<file path="config.mk">
export PLATFORM = asap7
export DESIGN_NAME = wash_cycle_ctrl
export DESIGN_NICKNAME = d
export VERILOG_FILES = /design/src/rtl/wash_cycle_ctrl.sv
export SDC_FILE = /design/constraint.sdc
export NUM_CORES = 1
export LEC_CHECK = 0
export ABC_CLOCK_PERIOD_IN_PS = 290
export BUFFER_PORTS_ARGS = -buffer_cell BUFx3_ASAP7_75t_R
export CAP_MARGIN = 20
export CORE_UTILIZATION = 51
export CORNER = TC
export CTS_BUF_LIST = BUFx4_ASAP7_75t_R BUFx8_ASAP7_75t_R
export DETAILED_ROUTE_END_ITERATION = 16
export GPL_ROUTABILITY_DRIVEN = 0
export GPL_TIMING_DRIVEN = 0
export PLACE_DENSITY = 0.74
export RECOVER_POWER = 25
export SLEW_MARGIN = 10
export SYNTH_ARGS = -nofsm -noshare
export SYNTH_HDL_FRONTEND = slang
export SYNTH_SLANG_ARGS = --single-unit
</file>
<file path="constraint.sdc">
# times in ps, capacitances in fF
create_clock -name clk -period 290 [get_ports clk]
set_clock_uncertainty 5 [all_clocks]
set_input_delay 29 -clock clk [delete_from_list [all_inputs] [get_ports clk]]
set_output_delay 29 -clock clk [all_outputs]
set_load 10 [all_outputs]
</file>
<file path="src/rtl/wash_cycle_ctrl.sv">
// Purpose: wash programme sequencer FILL-WASH-DRAIN1-RINSE-DRAIN2-SPIN-DONE with BCD countdown per phase.
// Latency: inputs sampled on a clock edge take effect on the registered outputs that same edge (1 cycle).
// Backpressure: pause freezes prescaler and countdown; abort returns to IDLE; start accepted only in IDLE/DONE.
//
// Ports:
//   clk, rst_n              clock, asynchronous active-low reset
//   start, pause, abort     front-panel levels, sampled every cycle (abort > pause > tick > start)
//   mode[1:0]               programme select, latched on start (01 quick, 10 heavy, else normal)
//   phase[2:0]              0 IDLE .. 7 DONE
//   water_in, drain, motor_on, motor_fast   actuator enables
//   paused, done            status
//   rem_tens, rem_ones      BCD remaining time units in the current phase
module wash_cycle_ctrl #(
  parameter int TICK_DIV     = 100000000,
  parameter int FILL_T       = 2,
  parameter int WASH_T_NORM  = 15,
  parameter int WASH_T_QUICK = 5,
  parameter int WASH_T_HEAVY = 30,
  parameter int DRAIN_T      = 1,
  parameter int RINSE_T      = 8,
  parameter int SPIN_T       = 6
) (
  input  logic       clk,
  input  logic       rst_n,
  input  logic       start,
  input  logic       pause,
  input  logic       abort,
  input  logic [1:0] mode,
  output logic [2:0] phase,
  output logic       water_in,
  output logic       drain,
  output logic       motor_on,
  output logic       motor_fast,
  output logic       paused,
  output logic       done,
  output logic [3:0] rem_tens,
  output logic [3:0] rem_ones
);

  typedef enum logic [2:0] {
    IDLE   = 3'd0,
    FILL   = 3'd1,
    WASH   = 3'd2,
    DRAIN1 = 3'd3,
    RINSE  = 3'd4,
    DRAIN2 = 3'd5,
    SPIN   = 3'd6,
    DONE   = 3'd7
  } phase_t;

  // Binary duration to two BCD digits; 0 is promoted to 1 so every phase lasts at least one unit.
  function automatic logic [7:0] to_bcd(input int d);
    int v;
    v = (d < 1) ? 1 : d;
    if (v > 99) v = 99;
    return {4'(v / 10), 4'(v % 10)};
  endfunction

  // Actuator pattern per phase, packed as {water_in, drain, motor_on, motor_fast}.
  function automatic logic [3:0] phase_act(input phase_t p);
    case (p)
      FILL:    return 4'b1000;
      WASH:    return 4'b0010;
      DRAIN1:  return 4'b0100;
      RINSE:   return 4'b1010;
      DRAIN2:  return 4'b0100;
      SPIN:    return 4'b0111;
      default: return 4'b0000;
    endcase
  endfunction

  localparam int PW = (TICK_DIV > 1) ? $clog2(TICK_DIV) : 1;
  localparam logic [PW-1:0] PRESC_MAX = PW'(TICK_DIV - 1);

  localparam logic [7:0] FILL_BCD  = to_bcd(FILL_T);
  localparam logic [7:0] NORM_BCD  = to_bcd(WASH_T_NORM);
  localparam logic [7:0] QUICK_BCD = to_bcd(WASH_T_QUICK);
  localparam logic [7:0] HEAVY_BCD = to_bcd(WASH_T_HEAVY);
  localparam logic [7:0] DRAIN_BCD = to_bcd(DRAIN_T);
  localparam logic [7:0] RINSE_BCD = to_bcd(RINSE_T);
  localparam logic [7:0] SPIN_BCD  = to_bcd(SPIN_T);

  phase_t        state;
  logic [PW-1:0] presc;
  logic [1:0]    mode_q;

  phase_t     next_ph;
  logic [7:0] next_dur;
  logic [7:0] wash_bcd;
  logic [3:0] cur_act;
  logic       active;
  logic       last_unit;

  assign phase     = state;
  assign active    = (state != IDLE) && (state != DONE);
  assign cur_act   = phase_act(state);
  assign last_unit = (rem_tens == 4'd0) && (rem_ones == 4'd1);

  always_comb begin
    wash_bcd = NORM_BCD;
    case (mode_q)
      2'b01:   wash_bcd = QUICK_BCD;
      2'b10:   wash_bcd = HEAVY_BCD;
      default: wash_bcd = NORM_BCD;
    endcase
  end

  // Successor phase and the duration it loads when the current phase expires.
  always_comb begin
    next_ph  = IDLE;
    next_dur = 8'h00;
    case (state)
      FILL:    begin next_ph = WASH;   next_dur = wash_bcd;  end
      WASH:    begin next_ph = DRAIN1; next_dur = DRAIN_BCD; end
      DRAIN1:  begin next_ph = RINSE;  next_dur = RINSE_BCD; end
      RINSE:   begin next_ph = DRAIN2; next_dur = DRAIN_BCD; end
      DRAIN2:  begin next_ph = SPIN;   next_dur = SPIN_BCD;  end
      SPIN:    begin next_ph = DONE;   next_dur = 8'h00;     end
      default: begin next_ph = IDLE;   next_dur = 8'h00;     end
    endcase
  end

  always_ff @(posedge clk or negedge rst_n) begin
    if (!rst_n) begin
      state      <= IDLE;
      presc      <= '0;
      mode_q     <= 2'b00;
      rem_tens   <= 4'd0;
      rem_ones   <= 4'd0;
      water_in   <= 1'b0;
      drain      <= 1'b0;
      motor_on   <= 1'b0;
      motor_fast <= 1'b0;
      paused     <= 1'b0;
      done       <= 1'b0;
    end else if (abort) begin
      // In IDLE this is a no-op that also suppresses a simultaneous start.
      state      <= IDLE;
      presc      <= '0;
      rem_tens   <= 4'd0;
      rem_ones   <= 4'd0;
      water_in   <= 1'b0;
      drain      <= 1'b0;
      motor_on   <= 1'b0;
      motor_fast <= 1'b0;
      paused     <= 1'b0;
      done       <= 1'b0;
    end else if (active && pause) begin
      // Freeze timing; water and motor are safed, the drain pump keeps running if it was.
      paused     <= 1'b1;
      water_in   <= 1'b0;
      motor_on   <= 1'b0;
      motor_fast <= 1'b0;
      drain      <= cur_act[2];
    end else if (active) begin
      paused <= 1'b0;
      if (presc == PRESC_MAX) begin
        presc <= '0;
        if (last_unit) begin
          state <= next_ph;
          {rem_tens, rem_ones} <= next_dur;
          {water_in, drain, motor_on, motor_fast} <= phase_act(next_ph);
          done <= (next_ph == DONE);
        end else begin
          if (rem_ones == 4'd0) begin
            rem_ones <= 4'd9;
            rem_tens <= rem_tens - 4'd1;
          end else begin
            rem_ones <= rem_ones - 4'd1;
          end
          {water_in, drain, motor_on, motor_fast} <= cur_act;
        end
      end else begin
        presc <= presc + 1'b1;
        // Also restores actuators on the first cycle after a pause is released.
        {water_in, drain, motor_on, motor_fast} <= cur_act;
      end
    end else if (start) begin
      state    <= FILL;
      presc    <= '0;
      mode_q   <= mode;
      {rem_tens, rem_ones} <= FILL_BCD;
      {water_in, drain, motor_on, motor_fast} <= phase_act(FILL);
      paused   <= 1'b0;
      done     <= 1'b0;
    end
  end

endmodule

</file>
# Word-level counts from Yosys, hierarchy flattened

Cells that the tools add are included.

Mux-type cells: 60
Reductions and logical operators: 16
Add/sub/neg operators: 3
Eq/ne operators: 22
Bitwise operators: 3

Operators by type and width:

| operator                | number |
|---|---|
| $mux W27                | 5 |
| $mux W4                 | 14 |
| $pmux W4 S5             | 2 |
| $pmux W8 S4             | 1 |
| $mux W1                 | 30 |
| $add A27 B1 Y27 const B | 1 |
| $eq A27 B27 Y1 const B  | 1 |
| $eq A3 B3 Y1 const B    | 7 |
| $mux W3                 | 6 |
| $pmux W3 S6             | 1 |
| $eq A3 B2 Y1 const B    | 4 |
| $pmux W6 S2             | 1 |
| $reduce_and A4 Y1       | 3 |
| $logic_not A4 Y1        | 2 |
| $sub A4 B1 Y4 const B   | 2 |
| $eq A3 B1 Y1 const B    | 2 |
| $ne A3 B2 Y1 const B    | 2 |
| $reduce_bool A3 Y1      | 2 |
| $reduce_or A2 Y1        | 3 |
| $eq A4 B1 Y1 const B    | 1 |
| $ne A4 B2 Y1 const B    | 1 |
| $reduce_bool A4 Y1      | 1 |
| $logic_and A1 B1 Y1     | 3 |
| $ne A3 B3 Y1 const B    | 1 |
| other kinds (6)         | 8 |

Logic and storage cells: 115
Output and inout bits: 17
Input bits: 7
Register bits: 46

# Depth between registers and ports, before layout

Gate-level depths: netlist of run 1.

Word-level depth: 10
Mapped depth: 9
Depth with buffers taken out: 6

# Worst setup path after synthesis of run 1

Ideal clock, no wire load.

Path type: reg2reg
Start point: reg state[1] (netlist: phase[1])
End point: reg presc[16]
Period minus slack after synthesis: 328.2 ps
Data arrival time: 304.5 ps
Required time: 266.2 ps
Setup slack: -38.2 ps
Buffers on the path: 2
Cell stages (with the launch flop): 8
Setup time: 18.8 ps
Cells stage by stage: DFFASRHQNx1 BUFx3 AO32x1 OA21x2 BUFx3 OR5x1 XOR2x2 AND2x2

Cells in the longest elaborated chain, start to end: 5
Elaborated cells between the ends (all ways): 10
Classes of those cells: 2 x eq/ne; 3 x mux; 5 x reduce/logical

RTL lines:

| what                                                      | line     | source |
|---|---|---|
| from (decl)                                               | 83       | `phase_t state;` |
| from (signal assigned)                                    | 160      | `state <= next_ph;` |
| $ne A3 B3 Y1 / $reduce_bool A3 Y1 (equally long branches) | 95       | `assign active = (state != IDLE) && (state != DONE);` |
| $logic_and A1 B1 Y1 *                                     | 95       |  |
| $mux W27 / $logic_and A1 B1 Y1 (equally long branches)    | 155, 148 |  |
| $mux W27 / $ne A2 B2 Y1 (equally long branches)           | --       |  |
| $mux W27 / $reduce_and A2 Y1 (equally long branches)      | --       |  |
| to (signal assigned)                                      | 174      | `presc <= presc + 1'b1;` |
| to (decl)                                                 | 84       | `logic [PW-1:0] presc;` |

Every way passes the cells marked *; elsewhere a longest branch is shown, timed or not. The select of a mux whose other input is x is not followed.
A chain may end at the register's enable or synchronous reset.

# Final worst setup path of run 1

Start point: reg state[1] (netlist: phase[1])
End point: reg presc[9]

Same word-level chain as after synthesis.

==> flow_summary_export.csv, run 1 <==
group,metric,value,unit
run_status,status,"complete, but fails checks",
run_status,violations,"setup timing",
yosys,yosysMostFrequentCell,"DFFASRHQNx1",
setup_path,required,326,ps
clocking,cts_root_buf,"BUFx4",
yosys,synthDistinctLibCells,38,
sta,setup_ws,-31.8,ps
clocking,cts_sinks,46,
floorplan,pin_count,24,
setup_path,cp-start-kind,"register",
placed_design,dpl.hpwl,632,um
setup_path,crit_fanout,8,
pwr,p_leak,52.8,nW
placed_design,port_buffers,22,
routing,wl_m2,338,um
yosys,async_flop_share,100,%
global_route,grtUsageTotal,9.20,%
routing,totalWireLength,964,um
yosys,synth_common_cells,"DFFASRHQNx1 (46), INVx1 (33), AND3x1 (26), AND2x2 (22), OR3x1 (19)",
floorplan,die_w,11.3,um
setup_path,crit_arrival,358,ps
finish,fin_nets,469,
floorplan,initial_core_util,52.0,%
routing,num_vias,3609,
setup_path,critPathCaptureType,"register",
clocking,htreeDepth,2,
sta,slew_viol_final,0,
clocking,path_clk_slew,26,ps
routing,wl_m3,527,um
floorplan,die_area,128,um^2
sta,slew_headroom,36.2,%
yosys,synth_top_area_share,39.6,%
sta,tns,-800,ps
yosys,avgSynthCellArea,0.137,um^2
pwr,ir_drop,4.97,mV
finish,fin_area,59.0,um^2
sta,final-setup-viol-count,42,
routing,wl_m4,77,um
floorplan,die_y,11.3,um
sta,min_period_over_period,111,%
routing,first_pass_iters,6,
sta,layout_min_cycle_time,322,ps
routing,ant_nets,0,
yosys,yosys_warnings,1,
routing,routedWlPerCell,1.82,um
routing,drc,0,
clocking,insertion_delay,57,ps
pwr,total_power,0.000934,W
worst_hold_path,hp-class,"input port to register",
yosys,yosys.area.top_type,"DFFASRHQNx1",
sta,rsz0062_at_grt,"true",
yosys,synthTopCellsByArea,"DFFASRHQNx1 (40%), AND3x1 (5.2%), AND2x2 (4.4%)",
clocking,cts_tree,"done",
sta,timing.hold.ws,3.95,ps
routing,viasPerCell,6.80,
global_route,grt_max_degree,47,
routing,drt_iter0_drc,61,
yosys,ys_ff_latch,46,
placed_design,placedInstanceArea,50.4,um^2
global_route,grt_pass1_vias,3253,
finish,register_area,17.4,um^2
global_route,grt_first_pass_wirelength,1.52,mm
floorplan,rows,34,
pwr,power-per-cell-area,15800,mW/mm^2
yosys,mappedNetlistArea,44.1,um^2
finish,syn2layout_area_growth,33.8,%
floorplan,coreArea,84.8,um^2
finish,multiInputGateArea,24.2,um^2
sta,finalHoldViolCount,0,
clocking,cts_made_buffers,5,
job,drv_cap,0,
clocking,clock_path_buffers,2,
yosys,seq_area_frac_synth,39.6,%
finish,layout-drive-gt1-share,41.7,%
global_route,grt_overflow,0,
setup_path,crit_type,"register to register",
sta,worst_slew_pin_slew,204,ps
finish,diodes,0,
sta,max_freq,3110,MHz
finish,fillers,441,
yosys,postSynthCellCount,322,
yosys,synth_ff_type,"DFFASRHQNx1",
[sequential cells by signal, indices dropped and copies added (netlist names)]
register    cells
done            1
drain           1
water_in        1
phase           3
paused          1
mode_q          2
presc          27
rem_ones        4
motor_on        1
motor_fast      1
rem_tens        4
[per-stage QoR]
stage | utilization (%) | setup slack (ps) | instances
after floorplan | - | -33.0 | 367
after global placement | 59.5 | -50.1 | 457
after detailed placement | 59.5 | -50.4 | 457
after CTS | 66.4 | -27.5 | 511
after global routing | 69.6 | -33.7 | 531
final | 69.6 | -31.8 | 531
[worst paths after layout]
check / end / slack [ps] / cells past startpoint / startpoint
setup / recovery: presc[9]$_DFFE_PN0P_ / -32 / 6 / phase[1]$_DFFE_PN0P_
hold / removal: motor_on$_DFFE_PN0P_ / 4 / 3 / pause
setup reg to reg: presc[9]$_DFFE_PN0P_ / -32 / 6 / phase[1]$_DFFE_PN0P_
hold reg to reg: done$_DFFE_PN0P_ / 53 / 1 / done$_DFFE_PN0P_
max in group asynchronous: presc[9]$_DFFE_PN0P_ / 205 / 3 / rst_n
min in group asynchronous: presc[23]$_DFFE_PN0P_ / 35 / 3 / rst_n
[timing repair]
item | CTS | global route
hold buffers | 7 | 1
setup buffers | 39 | 21
pin swaps | 40 | 32
endpoints found under the hold margin | 49 | 1
resized for setup | 24 | 23
cloned | 1 | 1
endpoints found under the setup margin | 41 | 45
[layer usage]
metal | vias to the layer above | track usage [%] | part of all wire [%]
M1 | 1368 | - | -
M2 | 2010 | 20.3 | 35
M3 | 205 | 20.2 | 55
M4 | 26 | 2.16 | 8.0
M5 | 0 | 1.84 | 2.2
M6 | 0 | 0 | 0
M7 | - | 0 | 0
[cell type report]
cell class / instances / area share [%]
well taps: 68 / 3.36
inverters: 36 / 2.97
repair buffers: 90 / 14.8
clock buffers: 7 / 1.33
multi-input cells: 222 / 41.0
plain buffers: 15 / 3.41
flip-flops and latches: 46 / 29.6
tie cells: 46 / 3.41
clock inverters: 1 / 0.0989
[critical path, cell delays in order (launching register included)]
cell and delay (ps):
DFFASRHQNx1 83, BUFx6f 31, AO32x1 36, OA21x2 39, OR4x1 52, XOR2x2 39
AND2x2 19
[report_power, final]
group / switching (W) / internal (W) / total (W)
Clock: 0.0000591 / 0.0000498 / 0.000109
Sequential: 0.0000294 / 0.000161 / 0.000191
Combinational: 0.000331 / 0.000303 / 0.000635
Total: 0.000420 / 0.000514 / 0.000934
[placed cells by master, fill, tap and decap left out, types with 11 or more instances in the layout]
cell type     n
AND2x2       19
AND3x1       21
AO21x1       18
BUFx2        12
BUFx3        68
BUFx6f       20
DFFASRHQNx1  46
INVx1        30
NAND2x1      16
NOR2x1       11
OAI21x1      16
OR3x1        18
TIEHIx1      46
[cell families after synthesis]
logic type / share of synthesized area [%]
AOI/OAI and AO/OA: 19.1
xor gates and xnor gates: 4.37
buffers and inverters: 7.67
DFF: 39.6
other: 0.0992
and+or+nand+nor: 29.2
No activity file was read; power rests on OpenSTA's default activity.
==> run 2, diff against run 1 <==
--- a/config.mk
+++ b/config.mk
@@ -13,7 +13,6 @@
 export CTS_BUF_LIST = BUFx4_ASAP7_75t_R BUFx8_ASAP7_75t_R
 export DETAILED_ROUTE_END_ITERATION = 16
 export GPL_ROUTABILITY_DRIVEN = 0
-export GPL_TIMING_DRIVEN = 0
 export PLACE_DENSITY = 0.74
 export RECOVER_POWER = 25
 export SLEW_MARGIN = 10
==> flow_summary_export.csv, run 2 (synthesis results as in run 1) <==
group,metric,value,unit
pwr,ir_drop,4.86,mV
routing,viasPerCell,6.65,
global_route,grt_first_pass_wirelength,1.55,mm
sta,slew_headroom,35.8,%
floorplan,initial_core_util,52.0,%
routing,totalWireLength,964,um
floorplan,die_w,11.3,um
routing,ant_nets,0,
finish,final_cells,539,
finish,largest_reg_flops,27,
setup_path,cp-start-kind,"register",
floorplan,die_area,128,um^2
clocking,cts_root_buf,"BUFx4",
routing,drt_iter0_drc,88,
setup_path,cpPeakStageDelay,68,ps
sta,rsz0062_at_grt,"true",
sta,final-setup-viol-count,35,
floorplan,rows,34,
global_route,grt_pass1_vias,3404,
sta,layout_min_cycle_time,316,ps
floorplan,coreArea,84.8,um^2
sta,finalHoldViolCount,0,
setup_path,required,337,ps
sta,max_freq,3170,MHz
setup_path,crit_type,"register to register",
setup_path,critPathTopFamily,"compound AO/OA/AOI/OAI gates",
finish,final_cell_mix,"BUFx3 (92), DFFASRHQNx1 (46), TIEHIx1 (46)",
clocking,cts_tree,"done",
finish,fin_area,58.4,um^2
pwr,total_power,0.000890,W
routing,num_vias,3584,
finish,largest_register,"presc",
sta,min_period_over_period,109,%
clocking,clock_path_buffers,2,
pwr,p_leak,51.6,nW
setup_path,cp_cell_sequence,"BUFx6f -> AND2x4 -> AO22x2 -> BUFx3 -> AOI211x1 -> AND4x1 -> XNOR2x2 -> OA211x2",
setup_path,path_buf_inv,2,
sta,slew_viol_final,0,
routing,routedWlPerCell,1.79,um
placed_design,placedInstanceArea,54.9,um^2
placed_design,dpl.cell_count,510,
clocking,cts_sinks,46,
finish,diodes,0,
routing,drc,0,
clocking,htreeDepth,2,
placed_design,port_buffers,23,
setup_path,cp_slowest_cell,"DFFASRHQNx1",
finish,top_regs,"presc x27, rem_ones x4, rem_tens x4",
routing,first_pass_iters,4,
setup_path,crit_fanout,7,
floorplan,die_y,11.3,um
clocking,cts_made_buffers,5,
finish,syn2layout_area_growth,32.4,%
run_status,status,"complete, but fails checks",
clocking,path_clk_slew,26,ps
worst_hold_path,hp-class,"input port to register",
finish,fin_nets,478,
floorplan,pin_count,24,
clocking,insertion_delay,57,ps
job,drv_cap,0,
pwr,power-per-cell-area,15300,mW/mm^2
global_route,grt_overflow,0,
setup_path,crit_arrival,362,ps
sta,worst_slew_pin_slew,206,ps
finish,layout-drive-gt1-share,42.0,%
global_route,grtUsageTotal,9.40,%
setup_path,critPathCaptureType,"register",
finish,layout_commonest_cell,"BUFx3",
placed_design,dpl.hpwl,670,um
global_route,grt_max_degree,47,
run_status,violations,"setup timing",
sta,setup_ws,-25.5,ps
## run 2: worst reg2reg max path: cells and delay by family (launching register included)
| family | cells | stage delay, ps |
|---|---|---|
| AO/OA/AOI/OAI | 3 | 94 |
| flip-flops | 1 | 68 |
| AND/OR/NAND/NOR | 2 | 60 |
| buffers and inverters | 2 | 48 |
| XOR/XNOR | 1 | 36 |
## run 2: repair_timing
action	4_1_cts	5_1_grt
pin swaps	33	29
hold buffers	8	0
gates resized for setup	11	11
setup endpoints to repair	37	43
setup buffers	10	1
endpoints found under the hold margin	52	0
gates cloned	2	1
## run 2: through the flow
stage,util [%],setup TNS (ps),hold slack [ps],worst slack (ps)
floorplan,-,-355,2.84,-33.0
global placement,64.8,-385,45.0,-25.2
detailed placement,64.8,-488,45.2,-29.8
CTS,68.1,-289,1.68,-24.8
global route,68.9,-615,1.95,-31.5
finish,68.9,-326,2.23,-25.5
## run 2: layer usage
metal  track usage, %  vias up  routed length (um)
M6                  0        0                   0
M5               1.54        0                  15
M3               21.2      211                 526
M7                  0        -                   0
M4               2.10       20                  86
M1                  -     1388                   -
M2               20.6     1965                 335
## run 2: final timing paths
path	startpoint	to	cells past startpoint	slack [ps]
max in group asynchronous	rst_n	presc[15]$_DFFE_PN0P_	2	221
min	pause	motor_on$_DFFE_PN0P_	3	2
max	phase[2]$_DFFE_PN0P_	presc[25]$_DFFE_PN0P_	8	-26
max reg2reg	phase[2]$_DFFE_PN0P_	presc[25]$_DFFE_PN0P_	8	-26
min reg2reg	done$_DFFE_PN0P_	done$_DFFE_PN0P_	1	52
min in group asynchronous	rst_n	presc[24]$_DFFE_PN0P_	2	19
## run 2: power breakdown
part	switching, W	total, W	leakage (nW)	internal (W)
Combinational	0.000328	0.000605	44.1	0.000277
Sequential	0.0000222	0.000183	6.69	0.000161
Clock	0.0000587	0.000102	0.836	0.0000436
Total	0.000409	0.000890	51.6	0.000482
## run 2: layout make-up
class | count | area, um^2
inverter | 36 | 1.69
tap | 68 | 1.98
timing repair buffer | 113 | 10.5
tie | 46 | 2.01
multi-input combinational | 223 | 24.1
sequential | 46 | 17.4
fill | 436 | 26.4
clock buffer | 7 | 0.714
==> run 3, diff against run 2 <==
--- a/config.mk
+++ b/config.mk
@@ -5,15 +5,16 @@
 export SDC_FILE = /design/constraint.sdc
 export NUM_CORES = 1
 export LEC_CHECK = 0
-export ABC_CLOCK_PERIOD_IN_PS = 290
+export ABC_CLOCK_PERIOD_IN_PS = 350
 export BUFFER_PORTS_ARGS = -buffer_cell BUFx3_ASAP7_75t_R
 export CAP_MARGIN = 20
+export CORE_ASPECT_RATIO = 1.75
 export CORE_UTILIZATION = 51
 export CORNER = TC
 export CTS_BUF_LIST = BUFx4_ASAP7_75t_R BUFx8_ASAP7_75t_R
 export DETAILED_ROUTE_END_ITERATION = 16
 export GPL_ROUTABILITY_DRIVEN = 0
-export PLACE_DENSITY = 0.74
+export PLACE_DENSITY = 0.71
 export RECOVER_POWER = 25
 export SLEW_MARGIN = 10
 export SYNTH_ARGS = -nofsm -noshare
==> constraint.sdc (replaced) <==
# times in ps, capacitances in fF
create_clock -name clk -period 350 [get_ports clk]
set_clock_uncertainty 5 [all_clocks]
set_input_delay 35 -clock clk [delete_from_list [all_inputs] [get_ports clk]]
set_output_delay 35 -clock clk [all_outputs]
set_load 10 [all_outputs]
==> flow_summary_export.csv, run 3 (synthesis results as in run 1) <==
group,metric,value,unit
run_status,status,"finished, final reports clean",
clocking,path_clk_slew,25,ps
floorplan,initial_core_util,52.1,%
routing,viasPerCell,6.65,
floorplan,coreArea,84.6,um^2
routing,topRoutingLayerUsed,"M5",
setup_path,required,386,ps
pwr,p_leak,37.2,nW
finish,fin_nets,407,
setup_path,crit_fanout,10,
sta,worst_slew_pin_slew,204,ps
floorplan,die_area,129,um^2
sta,finalHoldViolCount,0,
finish,largest_register,"presc",
job,drv_cap,0,
finish,diodes,0,
finish,top_regs,"presc x27, rem_ones x4, rem_tens x4",
sta,min_period_over_period,97.5,%
finish,syn2layout_area_growth,16.9,%
routing,wl_m2,279,um
setup_path,cp-start-kind,"register",
global_route,grt_pass1_vias,3041,
clocking,clock_path_buffers,2,
routing,wl_m4,43,um
global_route,grt_max_degree,47,
finish,largest_reg_flops,27,
setup_path,critPathTopFamily,"simple AND/OR/NAND/NOR gates",
placed_design,port_buffers,23,
clocking,post_cts_resize_count,0,
placed_design,dpl.hpwl,682,um
pwr,ir_drop,3.15,mV
setup_path,cp_slowest_cell,"DFFASRHQNx1",
global_route,grt_overflow,0,
routing,drt_iter0_drc,69,
setup_path,cpPeakStageDelay,90,ps
clocking,cts_root_buf,"BUFx4",
setup_path,cp_cell_sequence,"NOR2x2 -> AO32x1 -> OA21x2 -> OR5x1 -> XOR2x2 -> AND2x2",
floorplan,die_w,9.03,um
floorplan,die_y,14.3,um
finish,layout-drive-gt1-share,29.2,%
clocking,cts_tree,"done",
finish,final_cell_mix,"DFFASRHQNx1 (46), TIEHIx1 (46), BUFx3 (36)",
sta,final-setup-viol-count,0,
routing,num_vias,3267,
clocking,htreeDepth,2,
clocking,insertion_delay,57,ps
routing,first_pass_iters,3,
routing,routedWlPerCell,1.81,um
clocking,postCtsSetupRepairBufs,0,
setup_path,path_buf_inv,0,
routing,ant_nets,0,
global_route,grtUsageTotal,8.81,%
setup_path,crit_type,"register to register",
clocking,cts_made_buffers,5,
finish,fin_util,60.9,%
routing,totalWireLength,889,um
sta,layout_min_cycle_time,341,ps
sta,slew_viol_final,0,
setup_path,crit_arrival,378,ps
sta,rsz0062_at_grt,"false",
clocking,cts-hold-fix-buffers,4,
pwr,power-per-cell-area,12400,mW/mm^2
global_route,grt_first_pass_wirelength,1.46,mm
floorplan,rows,45,
floorplan,pin_count,24,
setup_path,critPathCaptureType,"register",
clocking,cts_sinks,46,
routing,drc,0,
routing,wl_m3,542,um
sta,slew_headroom,36.4,%
sta,tns,0,ps
worst_hold_path,hp-class,"input port to register",
sta,max_freq,2930,MHz
==> run 3: cell types whose count changed in the layout (fill, tap and decap cells not counted), sizes merged <==
cell | before | now
AO22 | 4 | 3
BUF | 120 | 50
INV | 36 | 37
==> run 3: cell type report <==
type	instances	area, um^2
tie cells	46	2.01
flip-flops and latches	46	17.4
fillers	480	33.1
clock buffers	7	0.787
repair buffers	43	3.73
well taps	90	2.62
multi-input cells	222	23.2
clock inverters	1	0.0583
inverters	36	1.65
==> run 3: metal layers <==
metal,track usage [%],vias up
M1,-,1245
M2,16.4,1866
M3,21.4,132
M4,1.68,24
M5,2.29,0
M6,0,0
M7,0,-
==> run 3: power by group <==
group	leakage, nW	switching [W]	total (W)	internal (W)
combinational	29.5	0.000240	0.000392	0.000152
clock	1.01	0.0000493	0.0000905	0.0000412
sequential	6.69	0.0000250	0.000159	0.000134
total	37.2	0.000314	0.000641	0.000327
==> run 3: per-stage QoR <==
step                      worst slack, ps  hold WS [ps]  power (W)  instances  area [um^2]
after floorplan                      21.8          8.84   0.000489        367         46.0
after global placement               19.0          51.4   0.000549        478         50.3
after detailed placement             16.1          51.0   0.000551        478         50.3
after CTS                            11.3         0.923   0.000641        490         51.5
after global routing                 2.46         0.879   0.000662        491         51.5
final                                8.71          3.13   0.000641        491         51.5
==> run 3: worst register-to-register path: cells and delay by family, from the launching register on <==
kind | cells | stage delay (ps)
AOI/OAI and AO/OA | 2 | 87
xor gates and xnor gates | 1 | 37
DFF | 1 | 90
and+or+nand+nor | 3 | 107
==> run 3: worst paths after layout <==
kind | cells after the start | to | from | slack, ps
max | 6 | presc[16]$_DFFE_PN0P_ | phase[0]$_DFFE_PN0P_ | 9
max reg2reg | 6 | presc[16]$_DFFE_PN0P_ | phase[0]$_DFFE_PN0P_ | 9
min in group asynchronous | 2 | presc[11]$_DFFE_PN0P_ | rst_n | 25
max in group asynchronous | 2 | water_in$_DFFE_PN0P_ | rst_n | 277
min | 3 | paused$_DFFE_PN0P_ | start | 3
min reg2reg | 1 | done$_DFFE_PN0P_ | done$_DFFE_PN0P_ | 54
